--- config.mk ---
export PLATFORM = asap7
export DESIGN_NAME = serial_mag_comp
export DESIGN_NICKNAME = d
export VERILOG_FILES = /design/src/rtl/serial_mag_comp.sv
export SDC_FILE = /design/constraint.sdc
export NUM_CORES = 1
export LEC_CHECK = 0
export BUFFER_PORTS_ARGS = -buffer_cell BUFx2_ASAP7_75t_R
export CAP_MARGIN = 0
export CORE_UTILIZATION = 48
export CORNER = BC
export DETAILED_ROUTE_END_ITERATION = 7
export HOLD_SLACK_MARGIN = 10.0
export PLACE_DENSITY = 0.74
export SLEW_MARGIN = 20
export SYNTH_ARGS = -nofsm -noshare
export SYNTH_HDL_FRONTEND = slang
export SYNTH_SLANG_ARGS = --single-unit
--- constraint.sdc ---
# times in ps, capacitances in fF
create_clock -name clk -period 120 [get_ports clk]
set_input_delay 12 -clock clk [delete_from_list [all_inputs] [get_ports clk]]
set_output_delay 12 -clock clk [all_outputs]
set_load 2 [all_outputs]
--- src/rtl/serial_mag_comp.sv ---
// Serial MSB-first magnitude comparator: one x/y bit pair per accepted cycle, eq/gt/lt published with a one-cycle done pulse.
// Latency WIDTH+1 edges from start (plus stall cycles); bit_valid low stalls indefinitely, start always restarts.
module serial_mag_comp #(
    parameter int WIDTH = 8
) (
    input  logic clk,
    input  logic rst_n,
    input  logic start,
    input  logic bit_valid,
    input  logic x,
    input  logic y,
    output logic busy,
    output logic done,
    output logic eq,
    output logic gt,
    output logic lt
);

    localparam int CW = $clog2(WIDTH);

    typedef enum logic {IDLE, RUN} state_t;

    state_t        state;
    state_t        state_nxt;
    logic [CW-1:0] cnt;
    logic          decided;
    logic          gt_i;
    logic          lt_i;
    logic          accept;
    logic          last;
    logic          dec_nxt;
    logic          gt_nxt;
    logic          lt_nxt;

    // start outranks a coincident bit, so a restart never consumes that pair
    assign accept = (state == RUN) && bit_valid && !start;
    assign last   = (cnt == CW'(WIDTH - 1));

    // The first differing pair (MSB first) settles the ordering for good
    always_comb begin
        dec_nxt = decided;
        gt_nxt  = gt_i;
        lt_nxt  = lt_i;
        if (!decided && (x != y)) begin
            dec_nxt = 1'b1;
            gt_nxt  = x & ~y;
            lt_nxt  = ~x & y;
        end
    end

    always_ff @(posedge clk or negedge rst_n) begin
        if (!rst_n) begin
            state <= IDLE;
        end else begin
            state <= state_nxt;
        end
    end

    always_comb begin
        state_nxt = state;
        case (state)
            IDLE: if (start) state_nxt = RUN;
            RUN: begin
                if (start) begin
                    state_nxt = RUN;
                end else if (bit_valid && last) begin
                    state_nxt = IDLE;
                end
            end
            default: state_nxt = IDLE;
        endcase
    end

    always_comb begin
        busy = (state == RUN);
    end

    always_ff @(posedge clk or negedge rst_n) begin
        if (!rst_n) begin
            cnt     <= '0;
            decided <= 1'b0;
            gt_i    <= 1'b0;
            lt_i    <= 1'b0;
            done    <= 1'b0;
            eq      <= 1'b0;
            gt      <= 1'b0;
            lt      <= 1'b0;
        end else if (start) begin
            cnt     <= '0;
            decided <= 1'b0;
            gt_i    <= 1'b0;
            lt_i    <= 1'b0;
            done    <= 1'b0;
            eq      <= 1'b0;
            gt      <= 1'b0;
            lt      <= 1'b0;
        end else if (accept) begin
            cnt     <= last ? '0 : cnt + 1'b1;
            decided <= dec_nxt;
            gt_i    <= gt_nxt;
            lt_i    <= lt_nxt;
            done    <= last;
            if (last) begin
                eq <= ~dec_nxt;
                gt <= gt_nxt;
                lt <= lt_nxt;
            end
        end else begin
            done <= 1'b0;
        end
    end

endmodule

==> results of run 1 <==
kinds of logic (layout without fill, tap and decap cells):
family          Yosys count  in the layout  synth area share [%]
other cells               1             11                 0.544
xor+xnor                  2              2                  3.99
flops                    11             11                  51.9
buf+inv                  10             36                  6.90
compound gates           15             15                  20.9
simple gates             13             13                  15.8
stage by stage:
stage	instance area, um2	hold WS (ps)
5_1_grt	11.3	14.0
6_report	11.3	14.4
4_1_cts	11.2	14.3
3_3_place_gp	10.5	16.7
3_5_place_dp	10.5	16.6
2_1_floorplan	8.53	-4.90
what timing repair did:
| action | in CTS | in global routing |
|---|---|---|
| gates resized for setup | 1 | 0 |
| pin swaps | 2 | 3 |
| endpoints found under the hold margin | 17 | 0 |
| endpoints found under the setup margin | 10 | 11 |
| hold buffers | 5 | 0 |
| setup buffers | 1 | 1 |
area by class of cell:
type / instances / share of cell area, %
Sequential cell: 11 / 36.9
Multi-Input combinational cell: 30 / 29.5
Timing Repair Buffer: 23 / 15.9
Tap cell: 28 / 7.23
Tie cell: 11 / 4.26
Inverter: 9 / 3.61
Clock buffer: 4 / 2.58
worst register-to-register path, delay by kind of cell, from the launching register on:
kind,cells,stage delay [ps]
simple gates,2,64
flops,1,47
compound gates,1,20
metal layers:
layer  vias up  share of wire (%)
M2         292                 34
M6           0                  0
M1         231                  -
M4          10                 11
M5           0                4.6
M3          35                 48
M7           -                  0
where the power goes:
| part | switching (mW) | internal [mW] | leakage (nW) |
|---|---|---|---|
| clock | 0.0464 | 0.0442 | 0.174 |
| sequential | 0.00541 | 0.0936 | 1.16 |
| combinational | 0.0266 | 0.0293 | 4.27 |
| total | 0.0784 | 0.167 | 5.61 |
registers in the layout, summed over array words and instances (netlist names):
signal / cells
busy: 1
cnt: 3
decided: 1
done: 1
eq: 1
gt: 1
gt_i: 1
lt: 1
lt_i: 1
synthesized netlist by cell type:
cell type / instances / area (um2)
OR5x1: 1 / 0.117
AOI21x1: 3 / 0.350
NAND2x1: 4 / 0.350
AOI211x1: 1 / 0.175
BUFx6f: 1 / 0.146
DFFASRHQNx1: 11 / 4.17
AO21x1: 2 / 0.175
AND3x1: 4 / 0.350
OA211x2: 2 / 0.233
AO21x2: 2 / 0.204
XNOR2x2: 1 / 0.160
OA21x2: 3 / 0.306
INVx2: 1 / 0.0583
OAI21x1: 2 / 0.233
INVx1: 8 / 0.350
AND2x2: 2 / 0.175
OR3x4: 1 / 0.131
TIEHIx1: 1 / 0.0437
NOR2x2: 1 / 0.146
XOR2x2: 1 / 0.160
layout by cell type (no fill, tap or decap), drive strengths merged:
cell and count:
NOR2 1, AND3 4, XNOR2 1, AO21 4
TIEHI 11, AOI211 1, AOI21 3, AND2 2
BUF 27, INV 9, OA21 3, OA211 2
XOR2 1, NAND2 4, DFFASRHQN 11, OR5 1
OAI21 2, OR3 1
worst paths after layout:
path                            to  slack (ps)  cells past startpoint
max reg2reg                     eq         -25                      3
max in group asynchronous       gt          93                      4
min in group clk           decided          15                      4
max                             eq         -25                      3
min reg2reg                   gt_i          55                      2
min                         cnt[0]          14                      4
==> impl_metrics.toml, run 1 <==
[run_status]
run_status = "finished with violations"
violations = "negative setup slack"

[placement]
dp_hpwl_um = 101
port_buffers = 10
gp_congestion = 0.500
post-place-ws_ps = -25.1
dpl.cell_count = 105

[routing]
vias_per_cell = 4.90
ant_nets = 0
drt_iter0_drc = 9
route.detailed.drc = 0
wl_m4_um = 15
wl_m3_um = 63
wl_m2_um = 45
drt_pass1_iterations = 3
totalWireLength_um = 131
wire_per_inst_um = 1.13
vias = 568

[min_path]
worstHoldPathType = "input pin to asynchronous set/reset pin"

[critical_path]
critical_path.max_stage_delay_ps = 53
slowest_stage = "OR5x2"
cp-end-kind = "flip-flop"
cp_cell_sequence = "OR5x2, NAND2x1, OA211x2"
path_buf_inv = 0
critPathTopFamily = "simple AND/OR/NAND/NOR gates"
critical_path.startpoint = "cnt[0]"
crit_required_ps = 136
path_class = "flip-flop to flip-flop"
arrival_ps = 161
r2r-start = "cnt[0]"
worst_setup_path_start_kind = "flip-flop"
crit_path_max_fanout = 7

[clocking]
cts_tree = "built"
cts.sinks = 11
path_clk_slew_ps = 16
cts-root-buf = "BUFx2"
h-tree-depth = 1
clockBufferDepth = 2
clock_latency_ps = 30
numCtsBuffers = 3

[timing]
fmax_ghz = 6.88
fin_crit_ps = 145
worst_slack_ps = -25.4
hold_viol_final = 0
setup_violations = 10
worstMarginPinSlew_ps = 36.8
finalMaxSlewViolations = 0
relSlewSlack_pct = 88.5
finalCritPeriodShare_pct = 121
rsz0062_at_grt = "true"
skew_ps = 2.18
finalSetupTns_ps = -119

[floorplan]
die_x_um = 6.09
fp.dieH_um = 6.09
dieArea_um2 = 37.1
io_pins = 11
core_area_um2 = 15.3
num_rows = 14
start_util_pct = 52.5

[finish]
area_delta_synth_final_pct = 40.6
ff_latch_area_um2 = 4.17
post-route-util_pct = 73.8
diodes = 0
final_cells = 116
multi_input_area_um2 = 3.34
finalNetCount = 95
fillerInstances = 75
drive_above_1_share_pct = 48.9

[synthesis]
syn-instance-count = 52
synth_cell_type_count = 20
yosys_warnings = 1
synth_area_per_cell_um2 = 0.155
synth_area_um2 = 8.03
synth-seq-area-share_pct = 51.9
synth_seq_cells = 11

[pwr]
powerDensity_mw_per_mm2 = 21700
power_mw = 0.245
vdd.ir_drop.worst_mv = 5.54
leakage_nw = 5.61

[grt]
overflow = 0
grt_max_degree = 12
gr-usage-m3_pct = 9.16
track_usage_pct = 5.03
grt_pass1_vias = 549
grtUsagem2_pct = 10.7
grt-busiest-layer = "M2"
grt_pass1_wl_um = 221
grtUsagem4_pct = 2.48

[job]
maxCapViolCount = 0
No activity file was read; power rests on OpenSTA's default activity.
==> run 2, diff against run 1 <==
Settings changed: CORE_AREA from default to 1 1 5.1 5.3, CORE_UTILIZATION 48 to default, DIE_AREA from default to 0 0 6.1 6.3, PLACE_DENSITY 0.74 to 0.73.
Clock period 120 ps to 160 ps, I/O delays scaled along.
==> run 2 against run 1 <==
- the run now ends clean
- combinational power down 37%
- sequential cell count unchanged
- clock power down 26%
- non-clock buffer count down 8
- cell area down 6.2%
- routed wire length down 8.4%
- hold slack worse by 3.8 ps
- setup slack better by 37 ps
- maximum frequency down 1.8%
- global-route usage down 0.57 points
- utilization down 9.2 points
- critical path type unchanged
- critical endpoint unchanged
- largest power group unchanged
- highest routed layer unchanged
==> impl_metrics.toml, run 2 (synthesis gave the netlist of run 1 again) <==
[pwr]
p_comb_share_pct = 19.8
intPower_mw = 0.121
vdd.ir_drop.worst_mv = 3.41
p_sw_share_pct = 31.9
power_mw = 0.177
clkPwrFrac_pct = 38.1
leakage_nw = 4.75
power.switching_mw = 0.0564
powerDensity_mw_per_mm2 = 16700
p_seq_share_pct = 42.1

[placement]
dp_hpwl_um = 97.2
dpl.cell_count = 102
placed_area_um2 = 10.0
gp_congestion = 0.462
port_buffers = 10
post-place-ws_ps = 14.4

[timing]
worstMarginPinSlew_ps = 47.5
rsz0062_at_grt = "false"
finalSetupTns_ps = 0
fin_crit_ps = 148
finalMaxSlewViolations = 0
skew_ps = 1.13
fmax_ghz = 6.76
finalCritPeriodShare_pct = 92.5
hold_slack_ps = 10.6
worst_slack_ps = 12.0
relSlewSlack_pct = 85.2
setup_violations = 0
hold_viol_final = 0

[clocking]
cts_tree = "built"
cts_setup_buffers = 0
cts-root-buf = "BUFx2"
numCtsBuffers = 3
cts_hold_buffers = 4
clockBufferDepth = 2
path_clk_slew_ps = 15
h-tree-depth = 1
cts.sinks = 11
clock_latency_ps = 29
cts_resized = 0

[grt]
grt_pass1_wl_um = 213
grt_max_degree = 12
track_usage_pct = 4.46
overflow = 0
grt_pass1_vias = 534

[finish]
regMostFlops = "cnt"
final_common_cell = "BUFx2"
finalNetCount = 87
final_cells = 110
largest_reg_flops = 3
post-route-util_pct = 64.6
stdcell_area_um2 = 10.6
diodes = 0
final_cell_mix = "18 x BUFx2, 11 x DFFASRHQNx1, 11 x TIEHIx1"
area_delta_synth_final_pct = 31.9
drive_above_1_share_pct = 41.3

[critical_path]
arrival_ps = 165
crit_path_max_fanout = 7
slowest_stage = "OR5x1"
critical_path.max_stage_delay_ps = 54
crit_required_ps = 177
cp-end-kind = "flip-flop"
worst_setup_path_start_kind = "flip-flop"
path_class = "flip-flop to flip-flop"
cp_cell_sequence = "OR5x1, NAND2x1, OA211x2"

[routing]
wl_m4_um = 16
totalWireLength_um = 120
vias_per_cell = 5.03
ant_nets = 0
drt_iter0_drc = 1
vias = 553
wl_m3_um = 52
route.detailed.drc = 0
wl_m2_um = 43
wire_per_inst_um = 1.09
drt_pass1_iterations = 2

[floorplan]
start_util_pct = 49.0
fp.dieH_um = 6.30
core_area_um2 = 16.4
io_pins = 11
num_rows = 15
die_x_um = 6.10
dieArea_um2 = 38.4

[min_path]
worstHoldPathType = "input pin to flip-flop"

[job]
maxCapViolCount = 0

[run_status]
run_status = "completed"
## run 2: worst paths after layout
path                       slack (ps)  cells after the start   start  endpoint
setup / recovery                   12                      3  cnt[0]        eq
hold / removal                     11                      3   start   decided
setup reg to reg                   12                      3  cnt[0]        eq
hold reg to reg                    48                      2  cnt[2]    cnt[2]
max in group asynchronous         128                      4   rst_n    cnt[0]
min in group asynchronous          20                      4   rst_n      done
## run 2: metal layers
layer	global-route usage (%)	part of all wire (%)
M2	9.10	36
M5	2.61	5.8
M4	2.87	13
M7	0	0
M3	7.73	43
M6	0	0
## run 2: power groups by stage
stage          logic [mW]  registers [mW]  clock network, mW
3_3_place_gp       0.0325          0.0762                  0
5_1_grt            0.0367          0.0748             0.0707
6_report           0.0350          0.0746             0.0674
4_1_cts            0.0350          0.0746             0.0680
2_1_floorplan      0.0230          0.0762                  0
3_5_place_dp       0.0329          0.0763                  0
## run 2: final cells by class
class,count,area [um2]
repair buffers,15,1.11
tie cells,11,0.481
flip-flops and latches,11,4.17
fillers,96,5.80
multi-input cells,30,3.27
well taps,30,0.875
inverters,9,0.408
clock buffers,4,0.292
## run 2: worst max-delay path, delay by kind of cell (launching register included)
family	cells	cell delay, ps
and+or+nand+nor	2	67
AOI/OAI and AO/OA	1	20
DFF	1	47
==> run 3, diff against run 2 <==
Settings changed: ABC_AREA from default to 1, CORE_AREA 1 1 5.1 5.3 to default, CORE_UTILIZATION from default to 54, DIE_AREA 0 0 6.1 6.3 to default, PLACE_DENSITY 0.73 to 0.78.
==> run 3 against run 2 <==
- combinational power increased by 3%
- power increased by 0.13%
- critical path depth unchanged
- clock skew increased by 0.67 ps
- cell area increased by 9.2%
- global-route usage increased by 1.1 points
- non-clock buffer count decreased by 1
- register-to-register slack improved by 14 ps
- maximum frequency increased by 10%
- via count increased by 13%
- routed wire length increased by 23%
- utilization increased by 11 points
- critical endpoint is now cnt[2]
- highest routed layer unchanged
==> impl_metrics.toml, run 3 <==
[routing]
drt_iter0_drc = 6
wl_m2_um = 51
vias_per_cell = 5.25
wl_m3_um = 76
vias = 625
wl_m4_um = 11
ant_nets = 0
drt_pass1_iterations = 2
wire_per_inst_um = 1.24
route.detailed.drc = 0
totalWireLength_um = 147

[finish]
largest_reg_flops = 3
regMostFlops = "cnt"
final_cells = 119
drive_above_1_share_pct = 34.1
diodes = 0
final_common_cell = "BUFx2"
finalNetCount = 98
area_delta_synth_final_pct = 28.5
final_cell_mix = "18 x BUFx2, 11 x DFFASRHQNx1, 11 x TIEHIx1"

[pwr]
powerDensity_mw_per_mm2 = 15300
p_seq_share_pct = 41.3
p_comb_share_pct = 20.3
power_mw = 0.177
intPower_mw = 0.115
p_sw_share_pct = 35.0
clkPwrFrac_pct = 38.4
leakage_nw = 5.47
vdd.ir_drop.worst_mv = 4.10
power.switching_mw = 0.0621

[placement]
port_buffers = 10
dp_hpwl_um = 111
dpl.cell_count = 111
gp_congestion = 0.499

[clocking]
path_clk_slew_ps = 15
clock_latency_ps = 30
clockBufferDepth = 2
h-tree-depth = 1
cts_tree = "built"
cts_setup_buffers = 0
cts.sinks = 11
numCtsBuffers = 3
cts-root-buf = "BUFx2"

[synthesis]
synth_area_per_cell_um2 = 0.143
ys.flop_type = "DFFASRHQNx1"
syn-instance-count = 63
yosys_warnings = 1
async_flop_share_pct = 100
netlist.top_cell.by_area = "DFFASRHQNx1"
synth_top_area_share_pct = 46.3
synth_cell_type_count = 19
netlist_top_cells_area = "DFFASRHQNx1 46%, OAI21x1 10%, AOI21x1 5.2%"
ys_top_cells_by_count = "11 x DFFASRHQNx1, 9 x INVx1, 8 x OAI21x1"
yosysMostFrequentCell = "DFFASRHQNx1"
synth_seq_cells = 11
synth_area_um2 = 9.01
synth-seq-area-share_pct = 46.3

[timing]
finalCritPeriodShare_pct = 83.9
finalSetupTns_ps = 0
rsz0062_at_grt = "false"
skew_ps = 1.79
fmax_ghz = 7.45
setup_violations = 0
fin_crit_ps = 134
finalMaxSlewViolations = 0
hold_viol_final = 0
relSlewSlack_pct = 87.4
worstMarginPinSlew_ps = 40.3
hold_slack_ps = 17.3

[critical_path]
worst_setup_path_start_kind = "flip-flop"
critPathTopFamily = "flip-flops"
critical_path.max_stage_delay_ps = 55
crit_required_ps = 176
path_common_cell = "NOR2x2"
arrival_ps = 151
path_buf_inv = 0
path_class = "flip-flop to flip-flop"
slowest_stage = "DFFASRHQNx1"
cp_cell_sequence = "NOR2x2, NOR2x2, OA21x2"
crit_path_max_fanout = 7
cp-end-kind = "flip-flop"

[grt]
overflow = 0
track_usage_pct = 5.55
grt_max_degree = 12
grt_pass1_wl_um = 243
grt_pass1_vias = 588

[floorplan]
start_util_pct = 58.9
io_pins = 11
fp.dieH_um = 6.08
num_rows = 14
dieArea_um2 = 37.0
die_x_um = 6.08
core_area_um2 = 15.3

[job]
maxCapViolCount = 0

[min_path]
worstHoldPathType = "input pin to flip-flop"

[run_status]
run_status = "completed"
==> run 3: cell count changes after synthesis, moves of 2 or more <==
cell     before  now
OAI21x1       2    8
NOR2x1        0    5
OR2x2         0    3
AND3x1        4    2
AO21x2        2    0
OA211x2       2    0
==> run 3: logic make-up (layout without fill, tap and decap cells) <==
family,count (synthesis),count (layout),synth area share (%)
simple gates,22,22,25.9
compound gates,17,17,20.7
buf+inv,12,30,6.63
flops,11,11,46.3
other cells,1,11,0.485
==> run 3: final cells by class <==
cell class / count / area [um2]
tie cells: 11 / 0.481
fillers: 90 / 3.73
inverters: 12 / 0.598
flip-flops and latches: 11 / 4.17
well taps: 28 / 0.816
clock buffers: 4 / 0.292
multi-input cells: 39 / 4.20
repair buffers: 14 / 1.02
==> run 3: power by group through the flow <==
stage | clock network, mW | logic (mW) | registers [mW]
finish | 0.0681 | 0.0360 | 0.0731
detailed placement | 0 | 0.0335 | 0.0749
CTS | 0.0683 | 0.0358 | 0.0732
global route | 0.0727 | 0.0374 | 0.0733
floorplan | 0 | 0.0252 | 0.0743
global placement | 0 | 0.0332 | 0.0748
==> run 3: metrics by stage <==
step                cell area, um2  worst slack (ps)  utilization [%]
finish                        11.6              25.8             75.6
global route                  11.6              22.3             75.6
CTS                           11.6              26.4             75.6
detailed placement            11.0              29.8             71.8
global placement              11.0              31.1             71.8
floorplan                     9.45              32.8                -
==> run 3: worst register-to-register path: cells and delay by family, from the launching register on <==
kind / cells / stage delay [ps]
flip-flops: 1 / 55
AO/OA/AOI/OAI: 1 / 20
AND/OR/NAND/NOR: 2 / 46
==> run 3: what timing repair did <==
action	CTS	global route
endpoints found under the hold margin	13	0
gates resized for setup	0	0
hold buffers	4	0
==> run 3: worst paths after layout <==
kind	to	start	slack, ps	depth (start not counted)
worst max-delay path	cnt[2]	busy	26	3
worst min-delay path	cnt[0]	bit_valid	17	4
worst max register to register	cnt[2]	busy	26	3
worst min register to register	gt	gt	45	3
max in group asynchronous	gt	rst_n	129	4
min in group asynchronous	busy	rst_n	20	4
==> run 3: layer usage <==
metal | share of wire (%) | global-route usage, % | vias to the layer above
M7 | 0 | 0 | -
M5 | 4.8 | 3.64 | 0
M2 | 35 | 9.90 | 345
M3 | 52 | 11.9 | 29
M6 | 0 | 0 | 0
M1 | - | - | 242
M4 | 7.5 | 1.77 | 9
